**config.mk**
```make
export PLATFORM = asap7
export DESIGN_NAME = seq_det_prog_flat
export DESIGN_NICKNAME = d
export VERILOG_FILES = /design/src/rtl/seq_det_prog_if.sv /design/src/rtl/seq_det_prog.sv /design/src/flat_wrapper.sv
export SDC_FILE = /design/constraint.sdc
export NUM_CORES = 1
export LEC_CHECK = 0
export ABC_CLOCK_PERIOD_IN_PS = 640
export BUFFER_PORTS_ARGS = -buffer_cell BUFx2_ASAP7_75t_R
export CORE_MARGIN = 0.5
export CORE_UTILIZATION = 35
export CORNER = WC
export DETAILED_ROUTE_END_ITERATION = 8
export GPL_ROUTABILITY_DRIVEN = 0
export PLACE_DENSITY_LB_ADDON = 0.15
export SLEW_MARGIN = 20
export SYNTH_ARGS = -nofsm -noshare
export SYNTH_HDL_FRONTEND = slang
export SYNTH_SLANG_ARGS = --single-unit
```
**constraint.sdc**
```tcl
# times in ps, capacitances in fF
create_clock -name clk -period 640 [get_ports clk]
set_input_delay 64 -clock clk [delete_from_list [all_inputs] [get_ports clk]]
set_output_delay 64 -clock clk [all_outputs]
set_load 2 [all_outputs]
```
**src/rtl/seq_det_prog_if.sv**
```systemverilog
// Configuration, serial-data and status signals of the programmable pattern detector.
// The control side uses the master modport and the detector uses the slave modport.
interface seq_det_prog_if #(
    parameter int MAX_LEN = 8,
    parameter int LEN_W   = 4,
    parameter int CNT_W   = 8
) ();
    logic               din;
    logic               din_vld;
    logic               cfg_load;
    logic [MAX_LEN-1:0] pattern;
    logic [LEN_W-1:0]   pat_len;
    logic               overlap;
    logic               cnt_clr;
    logic               armed;
    logic               match;
    logic [CNT_W-1:0]   match_cnt;
    logic               cnt_sat;

    modport master (
        output din, din_vld, cfg_load, pattern, pat_len, overlap, cnt_clr,
        input  armed, match, match_cnt, cnt_sat
    );

    modport slave (
        input  din, din_vld, cfg_load, pattern, pat_len, overlap, cnt_clr,
        output armed, match, match_cnt, cnt_sat
    );
endinterface

```
**src/rtl/seq_det_prog.sv**
```systemverilog
// Runtime-programmable serial pattern detector with overlap control, a din-valid
// qualifier and a saturating match counter. All outputs are registered.
module seq_det_prog #(
    parameter int MAX_LEN = 8,
    parameter int LEN_W   = 4,
    parameter int CNT_W   = 8
) (
    input logic            clk,
    input logic            rstn,
    seq_det_prog_if.slave  bus
);
    localparam logic [LEN_W-1:0] LEN_MAX  = LEN_W'(MAX_LEN);
    localparam logic [CNT_W-1:0] CNT_FULL = {CNT_W{1'b1}};

    logic [MAX_LEN-1:0] pat_q,  pat_d;
    logic [LEN_W-1:0]   len_q,  len_d;
    logic               ovl_q,  ovl_d;
    logic [MAX_LEN-1:0] hist_q, hist_d;
    logic [LEN_W-1:0]   fill_q, fill_d;
    logic               armed_q, armed_d;
    logic               match_q, match_d;
    logic [CNT_W-1:0]   cnt_q,  cnt_d;
    logic               sat_q,  sat_d;

    logic               sample_s;
    logic [MAX_LEN-1:0] hist_shift_s;
    logic [LEN_W-1:0]   fill_inc_s;
    logic [MAX_LEN-1:0] len_mask_s;
    logic               hit_s;

    // Next-state logic: config capture, history shift, hit detection and counter.
    always_comb begin
        pat_d   = pat_q;
        len_d   = len_q;
        ovl_d   = ovl_q;
        hist_d  = hist_q;
        fill_d  = fill_q;
        armed_d = armed_q;
        cnt_d   = cnt_q;

        sample_s     = armed_q & bus.din_vld & ~bus.cfg_load;
        hist_shift_s = {hist_q[MAX_LEN-2:0], bus.din};
        if (fill_q == LEN_MAX) begin
            fill_inc_s = fill_q;
        end else begin
            fill_inc_s = fill_q + LEN_W'(1);
        end

        for (int i = 0; i < MAX_LEN; i++) begin
            len_mask_s[i] = (LEN_W'(i) < len_q);
        end

        // Compare only the low len bits of the post-shift history.
        hit_s = sample_s & (fill_inc_s >= len_q) &
                (((hist_shift_s ^ pat_q) & len_mask_s) == {MAX_LEN{1'b0}});

        if (bus.cfg_load) begin
            pat_d   = bus.pattern;
            len_d   = bus.pat_len;
            ovl_d   = bus.overlap;
            hist_d  = {MAX_LEN{1'b0}};
            fill_d  = {LEN_W{1'b0}};
            armed_d = (bus.pat_len != {LEN_W{1'b0}}) && (bus.pat_len <= LEN_MAX);
        end else if (sample_s) begin
            hist_d = hist_shift_s;
            if (hit_s && !ovl_q) begin
                fill_d = {LEN_W{1'b0}};
            end else begin
                fill_d = fill_inc_s;
            end
        end else begin
            hist_d = hist_q;
        end

        if (bus.cnt_clr) begin
            cnt_d = {CNT_W{1'b0}};
        end else if (hit_s && (cnt_q != CNT_FULL)) begin
            cnt_d = cnt_q + CNT_W'(1);
        end else begin
            cnt_d = cnt_q;
        end

        match_d = hit_s;
        sat_d   = (cnt_d == CNT_FULL);
    end

    // State and output registers with asynchronous clear.
    always_ff @(posedge clk or negedge rstn) begin
        if (!rstn) begin
            pat_q   <= {MAX_LEN{1'b0}};
            len_q   <= {LEN_W{1'b0}};
            ovl_q   <= 1'b0;
            hist_q  <= {MAX_LEN{1'b0}};
            fill_q  <= {LEN_W{1'b0}};
            armed_q <= 1'b0;
            match_q <= 1'b0;
            cnt_q   <= {CNT_W{1'b0}};
            sat_q   <= 1'b0;
        end else begin
            pat_q   <= pat_d;
            len_q   <= len_d;
            ovl_q   <= ovl_d;
            hist_q  <= hist_d;
            fill_q  <= fill_d;
            armed_q <= armed_d;
            match_q <= match_d;
            cnt_q   <= cnt_d;
            sat_q   <= sat_d;
        end
    end

    assign bus.armed     = armed_q;
    assign bus.match     = match_q;
    assign bus.match_cnt = cnt_q;
    assign bus.cnt_sat   = sat_q;
endmodule
```
**src/flat_wrapper.sv**
```systemverilog
// flat-port wrapper written by rule: the top's interface ports become plain ports
module seq_det_prog_flat 
#(
    parameter int MAX_LEN = 8,
    parameter int LEN_W   = 4,
    parameter int CNT_W   = 8
)
  (clk, rstn, bus_din, bus_din_vld, bus_cfg_load, bus_pattern, bus_pat_len, bus_overlap, bus_cnt_clr, bus_armed, bus_match, bus_match_cnt, bus_cnt_sat);
  seq_det_prog_if #(.MAX_LEN(MAX_LEN), .LEN_W(LEN_W), .CNT_W(CNT_W)) bus_i ();
  input logic clk;
  input logic rstn;
  input wire logic [$bits(bus_i.din)-1:0] bus_din;
  input wire logic [$bits(bus_i.din_vld)-1:0] bus_din_vld;
  input wire logic [$bits(bus_i.cfg_load)-1:0] bus_cfg_load;
  input wire logic [$bits(bus_i.pattern)-1:0] bus_pattern;
  input wire logic [$bits(bus_i.pat_len)-1:0] bus_pat_len;
  input wire logic [$bits(bus_i.overlap)-1:0] bus_overlap;
  input wire logic [$bits(bus_i.cnt_clr)-1:0] bus_cnt_clr;
  output wire logic [$bits(bus_i.armed)-1:0] bus_armed;
  output wire logic [$bits(bus_i.match)-1:0] bus_match;
  output wire logic [$bits(bus_i.match_cnt)-1:0] bus_match_cnt;
  output wire logic [$bits(bus_i.cnt_sat)-1:0] bus_cnt_sat;
  assign bus_i.din = bus_din;
  assign bus_i.din_vld = bus_din_vld;
  assign bus_i.cfg_load = bus_cfg_load;
  assign bus_i.pattern = bus_pattern;
  assign bus_i.pat_len = bus_pat_len;
  assign bus_i.overlap = bus_overlap;
  assign bus_i.cnt_clr = bus_cnt_clr;
  assign bus_armed = bus_i.armed;
  assign bus_match = bus_i.match;
  assign bus_match_cnt = bus_i.match_cnt;
  assign bus_cnt_sat = bus_i.cnt_sat;
  seq_det_prog #(.MAX_LEN(MAX_LEN), .LEN_W(LEN_W), .CNT_W(CNT_W)) u_core (.clk(clk), .rstn(rstn), .bus(bus_i));
endmodule
```
# [After elaboration in Yosys (flattened, before gate mapping)]
# Cells that the tools add are included.
[totals] input_bits=19 register_bits=35 word_cells=46 output_inout_bits=11
[op_classes] reduce_logical=7 add_sub_neg=2 bitwise=7 mux=8 magnitude_cmp=10 n_eq_ne=3
[op_table] operator="3-bit by 4-bit less-than comparator with 1-bit output, first input constant" n=4
[op_table] operator="4-bit two-way mux" n=4
[op_table] operator="8-bit two-way mux" n=2
[op_table] operator="7-bit two-way mux" n=2
[op_table] operator="8-bit by 1-bit adder with 8-bit output, second input constant" n=1
[op_table] operator="8-bit bitwise AND" n=1
[op_table] operator="8-bit equality test, second input constant" n=1
[op_table] operator="8-bit logical NOT" n=1
[op_table] operator="1-bit by 4-bit less-than comparator with 1-bit output, first input constant" n=2
[op_table] operator="2-bit by 4-bit less-than comparator with 1-bit output, first input constant" n=2
[op_table] operator="8-bit != test, second input constant" n=1
[op_table] operator="8-bit XOR" n=1
[op_table] operator="4-bit by 1-bit adder with 4-bit output, second input constant" n=1
[op_table] operator="1-bit bitwise AND" n=4
[op_table] operator="4-bit equality test, second input constant" n=1
[op_table] operator="4-bit >= comparator" n=1
[op_table] operator="4-bit <= comparator, second input constant" n=1
[op_table] operator="4-bit nonzero test" n=1
[op_table] operator="1-bit logical AND" n=3
[op_table] operator="2-bit nonzero test" n=1
[op_table] operator="1-bit logical NOT" n=1
[op_table] operator="1-bit NOT" n=1

# [Longest topological paths before layout]
# Gate-level depths: netlist of the first run.
[depth] ltp_word=9 depth_mapped=9 depth_no_buf=8

# [Worst setup path after synthesis of the first run]
# OpenSTA, ideal clock, no wires.
[synth_path] path_kind="register -> register" start="register u_core.hist_q[3]" end="register u_core.sat_q, in the netlist u_core.bus.cnt_sat" path_buffers=0 t_required_ps=604.1 t_arrival_ps=482.7 period_less_slack_ps=518.7 setup_time_ps=35.9 slack_ps=121.3 stages_incl_launch_ff=8 path_cell_list="DFFASRHQNx1 XOR2x2 OA31x2 OR4x1 AOI211x1 NAND2x2 OA31x2 AND5x2"
[synth_via] elab_chain_len=8
[synth_rtl] item="from (decl)" line_no="seq_det_prog.sv:18" source="logic [MAX_LEN-1:0] hist_q, hist_d;"
[synth_rtl] item="from (signal assigned)" line_no="seq_det_prog.sv:93" source="hist_q <= {MAX_LEN{1'b0}};"
[synth_rtl] item="from (signal assigned)" line_no="seq_det_prog.sv:103" source="hist_q <= hist_d;"
[synth_rtl] item="8-bit XOR" line_no="seq_det_prog.sv:55" source="(((hist_shift_s ^ pat_q) & len_mask_s) == {MAX_LEN{1'b0}});"
[synth_rtl] item="8-bit bitwise AND" line_no="seq_det_prog.sv:55"
[synth_rtl] item="8-bit logical NOT" line_no="seq_det_prog.sv:55"
[synth_rtl] item="1-bit bitwise AND" line_no="seq_det_prog.sv:54" source="hit_s = sample_s & (fill_inc_s >= len_q) &"
[synth_rtl] item="1-bit logical AND" line_no="seq_det_prog.sv:77" source="end else if (hit_s && (cnt_q != CNT_FULL)) begin"
[synth_rtl] item="8-bit two-way mux" line_no="seq_det_prog.sv:77"
[synth_rtl] item="8-bit two-way mux" line_no="seq_det_prog.sv:75" source="if (bus.cnt_clr) begin"
[synth_rtl] item="8-bit equality test" line_no="seq_det_prog.sv:84" source="sat_d = (cnt_d == CNT_FULL);"
[synth_rtl] item="net u_core.sat_d" line_no="seq_det_prog.sv:23" source="logic sat_q, sat_d;"
[synth_rtl] item="to (signal assigned)" line_no="seq_det_prog.sv:108" source="sat_q <= sat_d;"
[synth_rtl] item="to (decl)" line_no="seq_det_prog.sv:23"
# The timed path passes the listed nets, and every way through them passes these cells.
# A chain may end at the register's enable or synchronous reset.

# [Final worst setup path of the first run]
[layout_path] start="register u_core.fill_q[1]" end="register u_core.sat_q, in the netlist u_core.bus.cnt_sat"
[layout_via] elab_chain_len=9 elab_cells_between_ends=10 classes_between="add/sub (1); order compare (1); eq/ne (2); mux (3); bitwise (2); reduce/logical (1)"
[layout_rtl] item="from (decl)" line_no="seq_det_prog.sv:19" source="logic [LEN_W-1:0] fill_q, fill_d;"
[layout_rtl] item="from (signal assigned)" line_no="seq_det_prog.sv:94" source="fill_q <= {LEN_W{1'b0}};"
[layout_rtl] item="from (signal assigned)" line_no="seq_det_prog.sv:104" source="fill_q <= fill_d;"
[layout_rtl] item="4-bit by 1-bit adder with 4-bit output or 4-bit equality test (tied branches)" line_no="seq_det_prog.sv:46, seq_det_prog.sv:43"
[layout_rtl] item="4-bit two-way mux *" line_no="seq_det_prog.sv:43" source="if (fill_q == LEN_MAX) begin"
[layout_rtl] item="4-bit >= comparator *" line_no="seq_det_prog.sv:54"
[layout_rtl] item="1-bit bitwise AND * (2 in series)" line_no="seq_det_prog.sv:54"
[layout_rtl] item="1-bit logical AND *" line_no="seq_det_prog.sv:77"
[layout_rtl] item="8-bit two-way mux *" line_no="seq_det_prog.sv:77"
[layout_rtl] item="8-bit two-way mux *" line_no="seq_det_prog.sv:75"
[layout_rtl] item="8-bit equality test *" line_no="seq_det_prog.sv:84"
[layout_rtl] item="net u_core.sat_d" line_no="seq_det_prog.sv:23"
# The timed path passes the listed nets; every way through them passes the cells marked *.

==> summary.txt, run 1 <==
Result of the run -> complete, no violations
Via count of the first global-routing pass -> 1957
Endpoint of the worst hold path -> u_core.pat_q[0]
Power density normalized to cell area -> 2450 nW/um^2
Setup repair after global routing missed its margin -> no
DRC violations left -> 0
Period Utilization, post-route -> 89.8%
Crit path max fanout -> 8
Drt total wl -> 551 um
Final hold slack -> 6.13 ps
Setup violation total in the final timing report -> 0
CTS buffer count -> 5
Via Count -> 2067
Total overflow reported by the global router -> 0
Syn avg cell area -> 0.154 sq um
Number of slew-limit violations in the final report -> 0
Cell count after placement -> 321
Total die area -> 107 sq um
Number of clock sinks -> 35
Synthesis Warnings -> 1
Worst slew pin tran -> 160 ps
Critical path cell sequence -> NOR2x1, AOI211x1, OR3x1, OA31x2, NAND2x2, OA31x2, AND5x2
I/O Buffers -> 29
Adder and majority gate portion of the synthesized area -> 0%
Most used cells in the layout excluding fill and tap cells -> BUFx2, DFFASRHQNx1, TIEHIx1, INVx1, NOR2x1
Fraction of layout instances using a drive strength above 1 -> 34.2%
Largest family of logic cells by synthesized area -> compound AO/OA/AOI/OAI gates
Non-filler cells, final -> 337
Reg-to-reg setup timing slack -> 65 ps
Area growth, synth to finish -> 20.5%
Most common cell after layout, fill and taps aside -> BUFx2
Slowest cell on the critical path -> DFFASRHQNx1
M2 wire length -> 233 um
Leakage Power -> 338 nW
Maximum level of the CTS H-tree -> 2
Number of vias per cell after detailed routing -> 6.13
Area occupied by multi-input gates -> 15.2 sq um
Worst reg-to-reg path cell count -> 7
Maximum clock insertion buffer count -> 2
Horizontal die dimension -> 10.3 um
Class of the worst hold path -> in -> reg
Largest voltage drop on the vdd net -> 698 uV
Post-Syn Area -> 30.6 sq um
Flip-flop and latch count after synthesis -> 35
Minimum period implied by the final worst setup slack -> 575 ps
CP Data Arrival Time -> 627 ps
Kind of end point of the critical path -> register
Final non-filler cell area -> 36.9 sq um
Peak Freq -> 1.74 GHz
Total M4 wirelength after detailed routing -> 27 um
Cell row count -> 34
Reported max-cap violation count -> 0
DR top layer -> M5
Complex-gate fraction of the synthesized area -> 24.5%
Top-Level Pins -> 30
Setup Total Neg Slack -> 0 ps
Post-detailed-placement half-perimeter wirelength -> 414 um
Count of mapped cells out of synthesis -> 199
Routed length on M3 -> 277 um
Count of final hold-check violations -> 0
Clock root buffer -> BUFx2
Final-layout fill cell count -> 449
Number of diodes -> 0
DRT antenna net count -> 0
Clk pin slew, worst setup/hold paths -> 51 ps
Post-synthesis share of cell area spent on and, or, nand and nor gates -> 18.9%
Reg-to-reg critical path endpoint -> u_core.bus.cnt_sat
Clock skew -> 6.77 ps
Die height -> 10.3 um
Hold path startpoint -> bus_pattern[0]
Nets@finish -> 287
Sequential cell area -> 13.3 sq um
Starting DRT DRC Count -> 30
Worst max-slew margin expressed relative to the limit -> 50.1%
Number of instances resized during post-cts repair -> 0
Starting utilization of the core area -> 35.9%
Required @ worst endpoint -> 692 ps
Area after DPL -> 35.3 sq um
Cell seen most often among critical-path stages -> OA31x2
Worst path bufs/invs -> 0
First-pass GRT wire length -> 910 um
Overall global routing resource usage -> 6.57%
Count of cells along the worst hold path -> 2
Worst reg2reg path startpoint -> u_core.fill_q[1]
Clock latency reported for the late side of the worst-skew pair -> 77 ps
Routed length per instance -> 1.64 um
Number of distinct library cell variants in the gate-level netlist after synthesis -> 34
Type of the setup path with the least slack -> reg -> reg
Detailed-router iteration count before antenna repair -> 3
Sequential element share of the synthesized area -> 43.4%
Maximum number of pins on one net before global-route repair -> 36
Top cell family by delay on the critical path -> simple AND/OR/NAND/NOR gates
Worst setup SP type -> register
Clock tree from TritonCTS -> done
Xor-xnor portion of the synthesized cell area -> 6.29%
Core Area -> 85.3 sq um
Maximum cell stage delay along the critical path -> 144 ps
cells in the mapped netlist, drive strengths merged:
cell type / n / area, sq um
DFFASRHQN: 35 / 13.3
INV: 24 / 1.06
NOR2: 18 / 1.57
AO21: 17 / 1.49
BUF: 11 / 1.02
OA21: 8 / 0.816
OR3: 8 / 0.700
XOR2: 8 / 1.28
NAND2: 6 / 0.583
OA31: 6 / 1.31
OAI22: 6 / 0.875
AND2: 5 / 0.437
AOI21: 5 / 0.583
OR2: 5 / 0.437
OR4: 5 / 0.510
AND3: 4 / 0.350
XNOR2: 4 / 0.642
AND4: 3 / 0.306
AO22: 3 / 0.394
NOR3: 3 / 0.481
OAI21: 3 / 0.350
AO31: 2 / 0.467
AOI211: 2 / 0.350
OA211: 2 / 0.233
AND5: 1 / 0.292
AO211: 1 / 0.233
AO221: 1 / 0.146
OA221: 1 / 0.233
OR5: 1 / 0.117
TIEHI: 1 / 0.0437
power breakdown:
| group | total [mW] | internal [mW] | switching (mW) |
|---|---|---|---|
| combinational | 0.0197 | 0.00950 | 0.00990 |
| clock | 0.0324 | 0.0156 | 0.0168 |
| sequential | 0.0384 | 0.0352 | 0.00310 |
| total | 0.0905 | 0.0603 | 0.0298 |
final cells by class:
cell class,count,share of cell area [%]
repair buffers,39,8.26
well taps,68,5.38
inverters,24,2.89
tie cells,35,4.15
multi-input cells,128,41.2
clock buffers,8,2.14
flip-flops and latches,35,36.0
flip-flops by register name (all words and copies together), names as in the netlist:
register and count:
u_core.len_q 4, u_core.bus.cnt_sat 1, u_core.pat_q 8, u_core.bus.match_cnt 8
u_core.ovl_q 1, u_core.bus.match 1, u_core.fill_q 4, u_core.hist_q 7
u_core.bus.armed 1
per-stage QoR:
stage	setup WS, ps	utilization (%)	power [mW]
floorplan	121	-	0.0545
global placement	78.9	41.4	0.0582
detailed placement	74.4	41.4	0.0582
CTS	68.4	42.4	0.0900
global route	49.5	43.2	0.0937
finish	65.1	43.2	0.0905
logic make-up after synthesis:
logic type             after synthesis
AND/OR/NAND/NOR                     59
AO/OA/AOI/OAI                       57
flip-flops                          35
buffers and inverters               35
XOR/XNOR                            12
other                                1
routing by layer:
metal	GRT usage (%)	up-vias
M1	-	783
M2	15.4	1189
M3	13.1	73
M4	1.86	22
M5	1.66	0
M6	0	0
M7	0	-
worst reg2reg max path: cells and delay by family (launching register included):
kind / cells / stage delay (ps)
DFF: 1 / 144
AOI/OAI and AO/OA: 3 / 197
and+or+nand+nor: 4 / 209
worst max path at each step:
stage / start / end / slack, ps / depth (start not counted)
floorplan: u_core.hist_q[3] / u_core.bus.cnt_sat / 121 / 7
global placement: u_core.fill_q[1] / u_core.bus.cnt_sat / 79 / 7
CTS: u_core.len_q[2] / u_core.bus.cnt_sat / 68 / 7
finish: u_core.fill_q[1] / u_core.bus.cnt_sat / 65 / 7
global route: u_core.fill_q[1] / u_core.bus.cnt_sat / 50 / 7
detailed placement: u_core.fill_q[1] / u_core.bus.cnt_sat / 74 / 7
timing repair:
| item | in CTS | in global routing |
|---|---|---|
| setup buffers | 0 | 0 |
| hold buffers | 1 | 5 |
| endpoints found under the hold margin | 1 | 8 |
No activity file was read; power rests on OpenSTA's default activity.
==> run 2: changes to the inputs <==
--- a/config.mk
+++ b/config.mk
@@ -5,7 +5,7 @@
 export SDC_FILE = /design/constraint.sdc
 export NUM_CORES = 1
 export LEC_CHECK = 0
-export ABC_CLOCK_PERIOD_IN_PS = 640
+export ABC_CLOCK_PERIOD_IN_PS = 700
 export BUFFER_PORTS_ARGS = -buffer_cell BUFx2_ASAP7_75t_R
 export CORE_MARGIN = 0.5
 export CORE_UTILIZATION = 35
==> constraint.sdc (replaced) <==
# times in ps, capacitances in fF
create_clock -name clk -period 700 [get_ports clk]
set_input_delay 70 -clock clk [delete_from_list [all_inputs] [get_ports clk]]
set_output_delay 70 -clock clk [all_outputs]
set_load 2 [all_outputs]
==> summary.txt, run 2 (same netlist as run 1, synthesis figures left out) <==
Result of the run -> complete, no violations
Setup repair after global routing missed its margin -> no
Worst path bufs/invs -> 0
Most used cells in the layout excluding fill and tap cells -> BUFx2, DFFASRHQNx1, TIEHIx1, INVx1, NOR2x1
Area growth, synth to finish -> 18.4%
Clock skew -> 7.96 ps
Sequential cell area -> 13.3 sq um
Type of the setup path with the least slack -> reg -> reg
Count of final hold-check violations -> 0
Non-filler cells, final -> 331
Setup Total Neg Slack -> 0 ps
Area occupied by multi-input gates -> 15.2 sq um
Via Count -> 1975
Period Utilization, post-route -> 81.7%
Drt total wl -> 527 um
Number of vias per cell after detailed routing -> 5.97
Reported max-cap violation count -> 0
Leakage Power -> 328 nW
Clock latency reported for the late side of the worst-skew pair -> 78 ps
Overall global routing resource usage -> 6.54%
Worst max-slew margin expressed relative to the limit -> 51.1%
DRT antenna net count -> 0
Class of the worst hold path -> in -> async
Clk pin slew, worst setup/hold paths -> 49 ps
Worst setup SP type -> register
Reg-to-reg setup timing slack -> 128 ps
Routed length per instance -> 1.59 um
Maximum clock insertion buffer count -> 2
Die height -> 10.3 um
Maximum level of the CTS H-tree -> 2
Worst reg2reg path startpoint -> u_core.len_q[2]
Clock tree from TritonCTS -> done
Required @ worst endpoint -> 753 ps
Cell row count -> 34
Detailed-router iteration count before antenna repair -> 2
Core Area -> 85.3 sq um
Critical Path Start -> u_core.len_q[2]
Final-layout fill cell count -> 480
Setup violation total in the final timing report -> 0
Clock root buffer -> BUFx2
Kind of end point of the critical path -> register
Worst slew pin tran -> 156 ps
Nets@finish -> 282
Top cell family by delay on the critical path -> simple AND/OR/NAND/NOR gates
Starting DRT DRC Count -> 62
Hold buffer count at CTS -> 1
Cell count after placement -> 320
Slowest cell on the critical path -> DFFASRHQNx1
DRC violations left -> 0
Crit path max fanout -> 9
Via count of the first global-routing pass -> 1927
Post-detailed-placement half-perimeter wirelength -> 409 um
Post-CTS Repair Setup Buffers -> 0
Horizontal die dimension -> 10.3 um
Minimum period implied by the final worst setup slack -> 572 ps
Starting utilization of the core area -> 35.9%
Maximum cell stage delay along the critical path -> 150 ps
Critical path cell sequence -> NAND2x1, OA21x2, OR4x1, AOI211x1, AND4x1, OA221x2, AND5x2
CP Data Arrival Time -> 625 ps
Number of clock sinks -> 35
Top-Level Pins -> 30
Peak Freq -> 1.75 GHz
Total overflow reported by the global router -> 0
Total die area -> 107 sq um
Number of instances resized during post-cts repair -> 0
Largest voltage drop on the vdd net -> 766 uV
CTS buffer count -> 5
I/O Buffers -> 29
Number of diodes -> 0
Most common cell after layout, fill and taps aside -> BUFx2
First-pass GRT wire length -> 906 um
Number of slew-limit violations in the final report -> 0
Fraction of layout instances using a drive strength above 1 -> 32.7%
Maximum number of pins on one net before global-route repair -> 36
Power density normalized to cell area -> 2070 nW/um^2
[run 2: changes by cell type in the layout (fill, tap and decap cells not counted)]
cell,before,now
BUFx2,43,38
BUFx8,2,0
INVx3,0,1
[run 2: final timing paths]
kind / end / cells past startpoint
max in group asynchronous: u_core.bus.match_cnt[6] / 3
min reg2reg: u_core.hist_q[6] / 1
max: u_core.bus.cnt_sat / 7
min: u_core.bus.armed / 2
min in group clk: u_core.pat_q[3] / 2
max reg2reg: u_core.bus.cnt_sat / 7
[run 2: final cells by class]
cell class / instances / area share [%]
multi-input combinational: 128 / 41.9
sequential: 35 / 36.6
timing repair buffer: 34 / 7.40
tap: 68 / 5.47
tie: 35 / 4.23
inverter: 24 / 2.94
clock buffer: 6 / 1.21
clock inverter: 1 / 0.201
[run 2: per-layer routing]
metal | vias to the layer above | global-route usage (%) | wire, um
M5 | 0 | 1.62 | 13
M1 | 772 | - | -
M7 | - | 0 | 0
M4 | 23 | 2.05 | 21
M3 | 72 | 13.5 | 270
M6 | 0 | 0 | 0
M2 | 1108 | 14.7 | 221
[run 2: worst reg2reg max path: cells and delay by family, from the launching register on]
kind	cells	stage delay, ps
simple gates	4	235
compound gates	3	163
flops	1	150
[run 2: per-stage QoR]
| stage | power (mW) | hold slack [ps] | worst slack, ps | util (%) | cell area, sq um |
|---|---|---|---|---|---|
| final | 0.0751 | 7.74 | 128 | 42.5 | 36.2 |
| after global routing | 0.0783 | 2.76 | 107 | 42.5 | 36.2 |
| after CTS | 0.0754 | 9.63 | 129 | 42.0 | 35.8 |
| after detailed placement | 0.0532 | 93.0 | 134 | 41.3 | 35.2 |
| after global placement | 0.0531 | 90.0 | 137 | 41.3 | 35.2 |
| after floorplan | 0.0499 | 41.8 | 181 | - | 32.1 |
[run 2: where the power goes]
group	total, mW	internal [mW]	switching (mW)
logic	0.0176	0.00841	0.00896
clock network	0.0224	0.00729	0.0151
registers	0.0351	0.0322	0.00281
